$ cat src/rtl/ysyx_24120013_pkg.sv
// Shared decode constants for the NPC front end: command encodings,
// opcode/funct values and immediate formats.
package ysyx_24120013_pkg;

  localparam int CMD_WIDTH = 4;

  typedef enum logic [CMD_WIDTH-1:0] {
    CMD_NOP     = 4'd0,
    CMD_ADDI    = 4'd1,
    CMD_LUI     = 4'd2,
    CMD_AUIPC   = 4'd3,
    CMD_ADD     = 4'd4,
    CMD_JAL     = 4'd5,
    CMD_JALR    = 4'd6,
    CMD_EBREAK  = 4'd7,
    CMD_ILLEGAL = 4'd15
  } cmd_e;

  typedef enum logic [1:0] {
    IMM_NONE,
    IMM_I,
    IMM_U,
    IMM_J
  } imm_type_e;

  localparam logic [6:0]  OPC_OP_IMM  = 7'b0010011;
  localparam logic [6:0]  OPC_LUI     = 7'b0110111;
  localparam logic [6:0]  OPC_AUIPC   = 7'b0010111;
  localparam logic [6:0]  OPC_OP      = 7'b0110011;
  localparam logic [6:0]  OPC_JAL     = 7'b1101111;
  localparam logic [6:0]  OPC_JALR    = 7'b1100111;
  localparam logic [2:0]  F3_ADD      = 3'b000;
  localparam logic [6:0]  F7_ADD      = 7'b0000000;
  localparam logic [31:0] INST_EBREAK = 32'h0010_0073;

endpackage

$ cat src/rtl/ysyx_24120013_imm_gen.sv
// Combinational immediate extraction: classifies the format from the opcode
// and produces the sign-extended immediate (zero for formats without one).
module ysyx_24120013_imm_gen
  import ysyx_24120013_pkg::*;
#(
  parameter int DATA_WIDTH = 32
) (
  input  logic [6:0]            opcode,
  input  logic [31:12]          inst_hi,
  output imm_type_e             imm_type,
  output logic [DATA_WIDTH-1:0] imm
);

  always_comb begin
    imm_type = IMM_NONE;
    unique case (opcode)
      OPC_OP_IMM, OPC_JALR: imm_type = IMM_I;
      OPC_LUI, OPC_AUIPC:   imm_type = IMM_U;
      OPC_JAL:              imm_type = IMM_J;
      default:              imm_type = IMM_NONE;
    endcase
  end

  always_comb begin
    imm = '0;
    unique case (imm_type)
      IMM_I:   imm = DATA_WIDTH'($signed(inst_hi[31:20]));
      IMM_U:   imm = DATA_WIDTH'($signed({inst_hi[31:12], 12'b0}));
      IMM_J:   imm = DATA_WIDTH'($signed({inst_hi[31], inst_hi[19:12], inst_hi[20],
                                          inst_hi[30:21], 1'b0}));
      default: imm = '0;
    endcase
  end

endmodule

$ cat src/rtl/ysyx_24120013_idu.sv
// NPC decode stage: decodes the RV32 subset, reads operands, tracks in-flight
// destinations in a busy scoreboard and holds the issued bundle for the EXU.
module ysyx_24120013_idu
  import ysyx_24120013_pkg::*;
#(
  parameter int DATA_WIDTH     = 32,
  parameter int REG_ADDR_WIDTH = 5,
  parameter int CMD_WIDTH      = 4
) (
  input  logic                      clk,
  input  logic                      rst,
  input  logic                      in_valid,
  output logic                      in_ready,
  input  logic [DATA_WIDTH-1:0]     in_inst,
  input  logic [DATA_WIDTH-1:0]     in_pc,
  output logic [REG_ADDR_WIDTH-1:0] rf_raddr1,
  output logic [REG_ADDR_WIDTH-1:0] rf_raddr2,
  input  logic [DATA_WIDTH-1:0]     rf_rdata1,
  input  logic [DATA_WIDTH-1:0]     rf_rdata2,
  input  logic                      wb_en,
  input  logic [REG_ADDR_WIDTH-1:0] wb_addr,
  output logic                      out_valid,
  input  logic                      out_ready,
  output logic [DATA_WIDTH-1:0]     out_imm,
  output logic [DATA_WIDTH-1:0]     out_src1,
  output logic [DATA_WIDTH-1:0]     out_src2,
  output logic [DATA_WIDTH-1:0]     out_pc,
  output logic [REG_ADDR_WIDTH-1:0] out_des,
  output logic [CMD_WIDTH-1:0]      out_command,
  output logic                      halted
);

  localparam int NREG = 1 << REG_ADDR_WIDTH;

  logic [6:0]                opcode, funct7;
  logic [2:0]                funct3;
  logic [REG_ADDR_WIDTH-1:0] rs1, rs2, rd;
  imm_type_e                 imm_type;
  logic [DATA_WIDTH-1:0]     imm_raw, imm_dec, src1_dec, src2_dec;
  cmd_e                      cmd;
  logic                      uses_rs1, uses_rs2, writes_rd;
  logic [REG_ADDR_WIDTH-1:0] des_dec;
  logic                      hazard, issue;
  logic [NREG-1:0]           busy, busy_d;

  logic                      vld_p1, halted_q;
  logic [DATA_WIDTH-1:0]     imm_p1, src1_p1, src2_p1, pc_p1;
  logic [REG_ADDR_WIDTH-1:0] des_p1;
  cmd_e                      cmd_p1;

  assign opcode = in_inst[6:0];
  assign rd     = in_inst[7 +: REG_ADDR_WIDTH];
  assign funct3 = in_inst[14:12];
  assign rs1    = in_inst[15 +: REG_ADDR_WIDTH];
  assign rs2    = in_inst[20 +: REG_ADDR_WIDTH];
  assign funct7 = in_inst[31:25];

  assign rf_raddr1 = rs1;
  assign rf_raddr2 = rs2;

  ysyx_24120013_imm_gen #(.DATA_WIDTH(DATA_WIDTH)) u_imm_gen (
    .opcode   (opcode),
    .inst_hi  (in_inst[31:12]),
    .imm_type (imm_type),
    .imm      (imm_raw)
  );

  always_comb begin
    cmd       = CMD_ILLEGAL;
    uses_rs1  = 1'b0;
    uses_rs2  = 1'b0;
    writes_rd = 1'b0;
    if (in_inst[31:0] == INST_EBREAK) begin
      cmd = CMD_EBREAK;
    end else begin
      unique case (opcode)
        OPC_OP_IMM: if (funct3 == F3_ADD) begin
          cmd = CMD_ADDI; uses_rs1 = 1'b1; writes_rd = 1'b1;
        end
        OPC_LUI:   begin cmd = CMD_LUI;   writes_rd = 1'b1; end
        OPC_AUIPC: begin cmd = CMD_AUIPC; writes_rd = 1'b1; end
        OPC_OP: if (funct3 == F3_ADD && funct7 == F7_ADD) begin
          cmd = CMD_ADD; uses_rs1 = 1'b1; uses_rs2 = 1'b1; writes_rd = 1'b1;
        end
        OPC_JAL:   begin cmd = CMD_JAL;   writes_rd = 1'b1; end
        OPC_JALR: if (funct3 == F3_ADD) begin
          cmd = CMD_JALR; uses_rs1 = 1'b1; writes_rd = 1'b1;
        end
        default: cmd = CMD_ILLEGAL;
      endcase
    end
  end

  // Operands the instruction does not use, and x0 reads, are forced to zero.
  assign imm_dec  = (imm_type == IMM_NONE || cmd == CMD_ILLEGAL) ? '0 : imm_raw;
  assign src1_dec = (uses_rs1 && rs1 != '0) ? rf_rdata1 : '0;
  assign src2_dec = (uses_rs2 && rs2 != '0) ? rf_rdata2 : '0;
  assign des_dec  = writes_rd ? rd : '0;

  assign hazard   = (uses_rs1 & busy[rs1]) | (uses_rs2 & busy[rs2]) | (writes_rd & busy[rd]);
  assign in_ready = ~rst & ~halted_q & ~hazard & (~vld_p1 | out_ready);
  assign issue    = in_valid & in_ready;

  always_comb begin
    busy_d = busy;
    if (wb_en && wb_addr != '0) busy_d[wb_addr] = 1'b0;
    if (issue && writes_rd && rd != '0) busy_d[rd] = 1'b1;
    busy_d[0] = 1'b0;
  end

  // Stage p1: issued bundle register feeding the EXU
  always_ff @(posedge clk) begin
    if (rst) begin
      vld_p1   <= 1'b0;
      imm_p1   <= '0;
      src1_p1  <= '0;
      src2_p1  <= '0;
      pc_p1    <= '0;
      des_p1   <= '0;
      cmd_p1   <= CMD_NOP;
      halted_q <= 1'b0;
      busy     <= '0;
    end else begin
      busy <= busy_d;
      if (issue) begin
        vld_p1  <= 1'b1;
        imm_p1  <= imm_dec;
        src1_p1 <= src1_dec;
        src2_p1 <= src2_dec;
        pc_p1   <= in_pc;
        des_p1  <= des_dec;
        cmd_p1  <= cmd;
        if (cmd == CMD_EBREAK) halted_q <= 1'b1;
      end else if (out_ready) begin
        vld_p1 <= 1'b0;
      end
    end
  end

  assign out_valid   = vld_p1;
  assign out_imm     = imm_p1;
  assign out_src1    = src1_p1;
  assign out_src2    = src2_p1;
  assign out_pc      = pc_p1;
  assign out_des     = des_p1;
  assign out_command = CMD_WIDTH'(cmd_p1);
  assign halted      = halted_q;

endmodule

$ cat config.mk
export PLATFORM = asap7
export DESIGN_NAME = ysyx_24120013_idu
export DESIGN_NICKNAME = d
export VERILOG_FILES = /design/src/rtl/ysyx_24120013_pkg.sv /design/src/rtl/ysyx_24120013_imm_gen.sv /design/src/rtl/ysyx_24120013_idu.sv
export SDC_FILE = /design/constraint.sdc
export NUM_CORES = 1
export LEC_CHECK = 0
export BUFFER_PORTS_ARGS = -buffer_cell BUFx2_ASAP7_75t_R
export CORE_ASPECT_RATIO = 1.1
export CORE_MARGIN = 1
export CORE_UTILIZATION = 55
export CORNER = TC
export CTS_CLUSTER_SIZE = 8
export DETAILED_ROUTE_END_ITERATION = 10
export GPL_TIMING_DRIVEN = 1
export PLACE_DENSITY = 0.85
export SYNTH_ARGS = -nofsm -noshare
export SYNTH_HDL_FRONTEND = slang
export SYNTH_SLANG_ARGS = --single-unit
$ cat constraint.sdc
# times in ps, capacitances in fF
create_clock -name clk -period 510 [get_ports clk]
set_clock_uncertainty 5 [all_clocks]
set_input_delay 25.5 -clock clk [delete_from_list [all_inputs] [get_ports clk]]
set_output_delay 25.5 -clock clk [all_outputs]
set_load 0.5 [all_outputs]
# --- Yosys cells after proc, flatten, opt, wreduce, memory -nomap -nowiden ---
# Cells that the tools add are included.
totals:
  input_bits: 138
  output_inout_bits: 150
  elab_cells: 99
  regBits: 171
op_classes:
  n_bitwise: 17
  eq_ne: 12
  reduce_logical: 21
  muxes: 33
  magnitude_cmp: 6
op_table:
  columns: ["operator", "n"]
  rows:
  - ["2-to-1 mux 32 bit", 5]
  - ["one-hot mux 32 bit (3 select lines)", 1]
  - ["AND 32 bit", 1]
  - ["equality test 32 x 21 -> 1 bit, second input constant", 1]
  - ["NOT 32 bit", 1]
  - ["bitwise OR 32 bit", 1]
  - ["less-than comparator 5 x 6 -> 1 bit, second input constant", 4]
  - ["one-hot mux 4 bit (6 select lines)", 1]
  - ["nonzero test 5 bit", 4]
  - ["2-to-1 mux 4 bit", 4]
  - ["binary-select mux 1 bit (select 5 bit)", 3]
  - ["equality test 7 x 5 -> 1 bit, second input constant", 2]
  - ["equality test 7 x 6 -> 1 bit, second input constant", 2]
  - ["equality test 7 bit, second input constant", 2]
  - ["2-to-1 mux 1 bit", 13]
  - ["demux 1 bit (select 5 bit)", 2]
  - [">= comparator 5 x 1 -> 1 bit, second input constant", 2]
  - ["logical AND 1 bit", 8]
  - ["AND 1 bit", 7]
  - ["logical NOT 7 bit", 1]
  - ["one-hot mux 2 bit (3 select lines)", 1]
  - ["2-to-1 mux 5 bit", 1]
  - ["equality test 2 bit, second input constant", 2]
  - ["equality test 4 x 3 -> 1 bit, second input constant", 1]
  - ["other kinds (13)", 19]

# --- Longest topological paths before layout ---
# Gate-level depths: netlist (run 1).
logic_depth:
  ltp_word: 15
  ltp_mapped: 13

# --- Hierarchy ---
# Synthesis (run 1) repeated with hierarchy kept, for this count alone.
hier_totals:
  cells_unflattened: 1189
  area_unflattened_um2: 143.642
by_module_without_submodules:
  columns: ["mod", "seq_area_each_um2", "area_each_um2", "cells_per_inst", "n_inst"]
  rows:
  - ["ysyx_24120013_idu", 49.572, 137.810, 1137, 1]
  - ["ysyx_24120013_imm_gen", 0.000, 5.832, 52, 1]

# --- Worst setup path after synthesis (run 1) ---
# Ideal clock, no wire load.
synth_path:
  kind: "reg2reg"
  start: "reg busy[29]"
  end: "reg busy[6]"
  stages_incl_launch_ff: 12
  slack_ps: 118.6
  setup_time_ps: 21.5
  arrival_ps: 364.9
  period_less_slack_ps: 391.4
  required_time_ps: 483.5
  path_cell_list: "DFFHQNx1 NAND2x1 OA211x2 OR3x1 OA211x2 OA211x2 OR4x1 BUFx6f BUFx6f OR4x1 BUFx6f OAI21x1"
synth_between:
  elab_chain_cells: 12
synth_lines:
  columns: ["item", "line", "rtl"]
  rows:
  - ["start: declaration", "ysyx_24120013_idu.sv:44", "logic [NREG-1:0] busy, busy_d;"]
  - ["start signal: assignment", "ysyx_24120013_idu.sv:124", "busy <= busy_d;"]
  - ["binary-select mux 1 bit (select 5 bit)", "ysyx_24120013_idu.sv:100", "assign hazard = (uses_rs1 & busy[rs1]) | (uses_rs2 & busy[rs2]) | (writes_rd & busy[rd]);"]
  - ["2-to-1 mux 1 bit (not written as such)", "ysyx_24120013_idu.sv:100", null]
  - ["AND 1 bit", "ysyx_24120013_idu.sv:100", null]
  - ["bitwise OR 1 bit", "ysyx_24120013_idu.sv:100", null]
  - ["bitwise OR 1 bit (*)", "ysyx_24120013_idu.sv:100", null]
  - ["NOT 1 bit (*)", "ysyx_24120013_idu.sv:101", "assign in_ready = ~rst & ~halted_q & ~hazard & (~vld_p1 | out_ready);"]
  - ["AND 1 bit (*) (2 in a row)", "ysyx_24120013_idu.sv:101", null]
  - ["AND 1 bit (*)", "ysyx_24120013_idu.sv:102", "assign issue = in_valid & in_ready;"]
  - ["logical AND 1 bit (*) (2 in a row)", "ysyx_24120013_idu.sv:107", "if (issue && writes_rd && rd != '0) busy_d[rd] = 1'b1;"]
  - ["2-to-1 mux 32 bit (*)", "ysyx_24120013_idu.sv:107", null]
# Mark *: on every way between the ends. The rest lies on a longest branch, timed or not. The select of a mux whose other input is x is not followed.
# A chain may end at the register's enable or synchronous reset.

# --- Final worst setup path (run 1) ---
layout_path:
  start: "reg busy[31]"
  end: "out in_ready"
layout_between:
  elab_chain_cells: 8
layout_lines:
  columns: ["item", "line", "rtl"]
  rows:
  - ["binary-select mux 1 bit (select 5 bit)", "ysyx_24120013_idu.sv:100", null]
  - ["2-to-1 mux 1 bit (not written as such)", "ysyx_24120013_idu.sv:100", null]
  - ["AND 1 bit", "ysyx_24120013_idu.sv:100", null]
  - ["bitwise OR 1 bit", "ysyx_24120013_idu.sv:100", null]
  - ["bitwise OR 1 bit (*)", "ysyx_24120013_idu.sv:100", null]
  - ["NOT 1 bit (*)", "ysyx_24120013_idu.sv:101", null]
  - ["AND 1 bit (*) (2 in a row)", "ysyx_24120013_idu.sv:101", null]
  - ["end: declaration", "ysyx_24120013_idu.sv:13", "output logic in_ready,"]
# Marks and branches as above.

==> impl_metrics.yaml, run 1 <==
min_path:
  hold_path.startpoint: "wb_addr[2]"
  whs_endpoint: "busy[29]"
  timing.hold.worst.class: "primary input to flop"
  timing.hold.worst_path_depth: 4
sta:
  timing_max_transition_violations_final: 0
  post_route_setup_slack_ps: 24.1
  finalSetupTns_ps: 0
  max-slew-margin-rel: 0.376
  tightest_slew_ps: 200
  max_freq_mhz: 2060
  timing.hold.ws_ps: 0.622
  post-route-period-util: 0.953
  hold_violations: 0
  grt_setup_unrepaired: "no"
  final-setup-viol-count: 0
  layout_min_cycle_time_ps: 486
setup_path:
  reg2reg_slack_ps: 25
  crit_start: "busy[31]"
  largest_fanout_on_the_critical_path: 9
  arrival_ps: 455
  cp_endpoint_kind: "primary output"
  critical_path.reg2reg.endpoint: "out_pc[8]"
  required_ps: 480
  critPathLaunchType: "flop"
  r2r_cells: 10
  type_of_the_worst_setup_path: "flop to primary output"
  timing.rr.start: "busy[31]"
job:
  drv.max_cap_violation_count: 0
floorplanning:
  floorplan.die_area_um2: 321
  fp-row-count: 61
  floorplan.core_area_um2: 249
  die-width_um: 17.2
  overall_die_height_um: 18.7
  pin_count: 288
  initial_core_util: 0.560
synthesis:
  yosys_warnings: 1
  post_synth.cell_area_avg_um2: 0.118
  synth_largest_area_cell: "DFFHQNx1"
  seq_area_frac_synth: 0.356
  netlist-cell-type-count: 38
  synthArstFlopShare: 0
  synth_top_flop_cell: "DFFHQNx1"
  synth_top_area_frac: 0.356
  netlist_area_um2: 139
  mappedNetlistNets: 1317
  ys_top_cells_by_area: "DFFHQNx1 (36%), OA211x2 (13%), AO21x1 (10%)"
  postSynthRegisterBits: 170
  synthCells: 1179
power_and_ir_drop:
  p_switching_w: 0.000263
  intPower_w: 0.000642
  pwr_density_cell_nw_per_um2: 5040
  p_leak_nw: 182
  switching_share: 0.291
  power.share.clock: 0.394
  ir_worst_vdd_mv: 2.27
  power.share.sequential: 0.446
  p_comb_frac: 0.160
  design_power_total_w: 0.000906
routing:
  post_detailed_routing_wire_length_um: 4040
  detailedRoute.firstIterationViolations: 343
  wl_per_cell_um: 2.28
  detail_route.drc_violations: 0
  viasPerCell: 7.52
  detailroute.via_count: 13300
  detail_route.first_pass.iterations: 4
  post_drt_antenna_nets: 0
cells_and_area:
  layout.cells.most_common: "BUFx2"
  fin_nets: 1772
  area_growth_syn_to_layout_pct: 29.0
  layout_common_cells: "BUFx2 (532), INVx1 (176), DFFHQNx1 (170)"
  fillCellCount: 1100
  ratio_of_cells_with_drive_above_1_in_the_final_layout: 0.544
  number_of_inserted_diodes: 0
global_routing:
  grt.total_usage: 0.148
  pin_count_of_the_biggest_net_entering_global_routing: 82
  first_pass_grt_wire_length_um: 6180
  grt_overflow_total: 0
  via_count_of_the_first_global_routing_pass: 12100
place:
  finalWeightedCongestion: 0.593
  dpl.hpwl_um: 2580
  post-place-ws_ps: 41.3
  numPortBuffers: 287
run_status:
  outcome: "completed"
clock_tree:
  cts_setup_buffers: 0
  cts.htree.levels: 4
  cts-root-buf: "BUFx4"
  clock-sinks: 170
  cts_tree: "built"
  clock_latency_ps: 87
  cts-root-to-sink-buffers: 2
  clkTransAtPathRegs_ps: 21
  number_of_buffers_added_by_the_clock_tree_synthesis_step: 17
## cells in the mapped netlist (3+ instances only)
| cell type | instances |
|---|---|
| NAND2x1 | 33 |
| AND3x1 | 28 |
| OR2x2 | 14 |
| BUFx6f | 10 |
| BUFx4f | 10 |
| AOI22x1 | 3 |
| AND5x1 | 6 |
| OR4x1 | 9 |
| OAI21x1 | 36 |
| NOR2x1 | 14 |
| AOI211x1 | 9 |
| BUFx2 | 81 |
| AO221x1 | 4 |
| OA211x2 | 154 |
| AO21x1 | 164 |
| AND2x2 | 120 |
| OR5x1 | 13 |
| OA21x2 | 13 |
| BUFx3 | 11 |
| OR3x1 | 60 |
| DFFHQNx1 | 170 |
| AND4x1 | 16 |
| INVx1 | 178 |
## critical path: stages, from the launching register on
cell and delay [ps]:
DFFHQNx1 76, NAND2x1 13, OA211x2 37, OR3x1 28, OA211x2 35, OA211x2 32, OR4x1 73, BUFx3 43
INVx1 11, BUFx2 18
## cell type report
class,count,area (um2),share of cell area
flip-flops and latches,170,49.6,0.276
multi-input cells,714,71.8,0.399
repair buffers,550,40.6,0.226
inverters,181,8.02,0.0446
clock buffers,19,3.69,0.0205
clock inverters,13,2.48,0.0138
well taps,122,3.56,0.0198
## state kept, by name (all words and copies together), names as in the netlist
signal       flops
out_src2        32
out_pc          32
out_command      4
halted           1
out_imm         32
busy            31
out_src1        32
out_valid        1
out_des          5
## routing by layer
| metal | wire [um] | GRT usage | vias up | part of all wire |
|---|---|---|---|---|
| M7 | 0 | 0 | - | 0 |
| M6 | 0 | 0 | 0 | 0 |
| M5 | 227 | 0.0541 | 0 | 0.056 |
| M4 | 483 | 0.0349 | 205 | 0.12 |
| M3 | 2010 | 0.309 | 1144 | 0.50 |
| M2 | 1320 | 0.321 | 7003 | 0.33 |
| M1 | - | - | 4950 | - |
## stage by stage
| step | utilization | cells | instance area, um2 |
|---|---|---|---|
| after floorplan | - | 1179 | 139 |
| after global routing | 0.722 | 1769 | 180 |
| final | 0.722 | 1769 | 180 |
| after detailed placement | 0.625 | 1492 | 156 |
| after CTS | 0.722 | 1769 | 180 |
| after global placement | 0.625 | 1492 | 156 |
## cell families (layout without fill, tap and decap cells)
kind of cell	Yosys count	in the layout	share of synthesized area
simple gates	318	318	0.209
compound gates	396	396	0.306
flops	170	170	0.356
buf+inv	295	763	0.129
## worst max-delay path by stage
stage	to	slack [ps]
floorplan	busy[6]	119
global placement	out_pc[8]	46
detailed placement	out_pc[9]	41
CTS	in_ready	23
global route	in_ready	11
finish	in_ready	24
## timing repair
action / 4_1_cts / 5_1_grt
endpoints found under the hold margin: 150 / 0
endpoints found under the setup margin: 0 / 0
hold buffers: 245 / 0
gates resized for setup: 0 / 0
## power groups by stage
stage	clock (W)	combinational [W]	sequential [W]
finish	0.000357	0.000145	0.000404
global route	0.000367	0.000150	0.000404
CTS	0.000356	0.000142	0.000404
detailed placement	0	0.000109	0.000419
global placement	0	0.000109	0.000419
floorplan	0	0.0000815	0.000419
Note: power is estimated with default switching activity, not from simulation.
==> inputs of run 2 (changes only) <==
==> constraint.sdc (replaced) <==
# times in ps, capacitances in fF
create_clock -name clk -period 460 [get_ports clk]
set_clock_uncertainty 5 [all_clocks]
set_input_delay 23 -clock clk [delete_from_list [all_inputs] [get_ports clk]]
set_output_delay 23 -clock clk [all_outputs]
set_load 0.5 [all_outputs]
==> impl_metrics.yaml, run 2 (synthesized netlist as in run 1, its figures left out) <==
setup_path:
  cp_dominant_cell_by_count: "OA211x2"
  reg2reg_slack_ps: -5
  type_of_the_worst_setup_path: "flop to flop"
  critical_path.reg2reg.endpoint: "out_pc[11]"
  slowest_stage: "DFFHQNx1"
  arrival_ps: 540
  worst_path_dominant_cell_family: "compound AO/OA/AOI/OAI gates"
  required_ps: 536
  critPathLaunchType: "flop"
  critical_path.cell_chain: "NAND2x1 -> OA211x2 -> OA21x2 -> OR5x1 -> OA31x2 -> OR4x2 -> BUFx6f -> BUFx24 -> OA211x2 -> AO21x1 -> BUFx2"
  timing.critical_path.slowest_cell_delay_ps: 72
  cp_endpoint_kind: "flop"
  largest_fanout_on_the_critical_path: 83
  crit_start: "busy[13]"
  critical_path_buf_inv_count: 3
  r2r_cells: 11
  timing.rr.start: "busy[13]"
cells_and_area:
  final_core_utilization: 0.744
  final-instance-count-excl-fill: 1837
  layout.cells.most_common: "BUFx2"
  number_of_inserted_diodes: 0
  area_growth_syn_to_layout_pct: 32.9
  fillCellCount: 1060
  fin_nets: 1840
  ratio_of_cells_with_drive_above_1_in_the_final_layout: 0.563
  layout_common_cells: "BUFx2 (581), INVx1 (176), DFFHQNx1 (170)"
place:
  dpl.hpwl_um: 2540
  dp_cells: 1507
  finalWeightedCongestion: 0.590
  numPortBuffers: 287
sta:
  timing.hold.ws_ps: 2.76
  layout_min_cycle_time_ps: 465
  hold_violations: 0
  max_freq_mhz: 2150
  post_route_setup_slack_ps: -4.70
  max-slew-margin-rel: 0.433
  final-setup-viol-count: 6
  timing_max_transition_violations_final: 0
  tightest_slew_ps: 181
  post-route-period-util: 1.01
power_and_ir_drop:
  p_leak_nw: 189
  design_power_total_w: 0.00100
  pwr_density_cell_nw_per_um2: 5430
  ir_worst_vdd_mv: 2.82
clock_tree:
  cts-root-buf: "BUFx4"
  cts.htree.levels: 4
  clock-sinks: 170
  number_of_buffers_added_by_the_clock_tree_synthesis_step: 17
  clock_latency_ps: 89
  cts_tree: "built"
  cts-root-to-sink-buffers: 2
  clkTransAtPathRegs_ps: 19
global_routing:
  via_count_of_the_first_global_routing_pass: 12200
  pin_count_of_the_biggest_net_entering_global_routing: 96
  grt_overflow_total: 0
  first_pass_grt_wire_length_um: 6170
  grt.total_usage: 0.147
min_path:
  timing.hold.worst_path_depth: 5
  hold_path.startpoint: "rf_rdata2[17]"
  timing.hold.worst.class: "primary input to flop"
  whs_endpoint: "out_src2[17]"
routing:
  detailroute.via_count: 13500
  detail_route.drc_violations: 0
  wl_per_cell_um: 2.24
  detailedRoute.firstIterationViolations: 340
  viasPerCell: 7.35
  detail_route.first_pass.iterations: 4
  post_detailed_routing_wire_length_um: 4120
  post_drt_antenna_nets: 0
floorplanning:
  overall_die_height_um: 18.7
  die-width_um: 17.2
  fp-row-count: 61
  initial_core_util: 0.560
  pin_count: 288
  floorplan.die_area_um2: 321
  floorplan.core_area_um2: 249
run_status:
  outcome: "finished with violations"
  violated_checks: "negative setup slack"
job:
  drv.max_cap_violation_count: 0
[run 2: per-layer routing]
layer / vias to the layer above / wire length [um] / track usage
M1: 5086 / - / -
M2: 7066 / 1330 / 0.322
M3: 1166 / 2060 / 0.309
M4: 190 / 513 / 0.0355
M5: 0 / 214 / 0.0495
M6: 0 / 0 / 0
M7: - / 0 / 0
[run 2: how the worst max path moves through the flow]
stage               slack [ps]  depth (start not counted)         end
CTS                         23                         11  out_pc[12]
finish                      -5                         11  out_pc[11]
floorplan                   69                         11     busy[6]
detailed placement          15                         11  out_pc[26]
global route                -2                         11  out_pc[11]
global placement            21                         11  out_pc[27]
[run 2: report_power, final]
group          switching [W]  leakage, nW  total (W)  internal (W)
logic              0.0000850          144   0.000172     0.0000869
clock network       0.000205         7.51   0.000385      0.000180
registers         0.00000246         37.4   0.000448      0.000445
total               0.000293          189    0.00100      0.000712
[run 2: final cells by class]
type / instances / area (um2) / area share
flip-flops and latches: 170 / 49.6 / 0.268
well taps: 122 / 3.56 / 0.0192
multi-input cells: 714 / 71.8 / 0.388
repair buffers: 618 / 46.3 / 0.250
clock buffers: 18 / 3.48 / 0.0188
inverters: 181 / 8.02 / 0.0433
clock inverters: 14 / 2.41 / 0.0130
[run 2: what timing repair did]
action / 4_1_cts / 5_1_grt
hold endpoints to repair: 151 / 41
gates resized for setup: 1 / 2
pin swaps: 1 / 7
setup buffers: 3 / 1
setup endpoints to repair: 1 / 11
hold buffers: 261 / 33
[run 2: through the flow]
step	instance area (um2)	worst slack (ps)	setup TNS, ps
2_1_floorplan	139	68.6	0
3_3_place_gp	157	20.6	0
3_5_place_dp	157	14.9	0
4_1_cts	183	23.1	0
5_1_grt	185	-2.24	-2.55
6_report	185	-4.70	-8.83
[run 2: worst min-delay path: cells and delay by family]
family | cells | cell delay, ps
buffers and inverters | 3 | 49
AOI/OAI and AO/OA | 1 | 19
and+or+nand+nor | 1 | 18
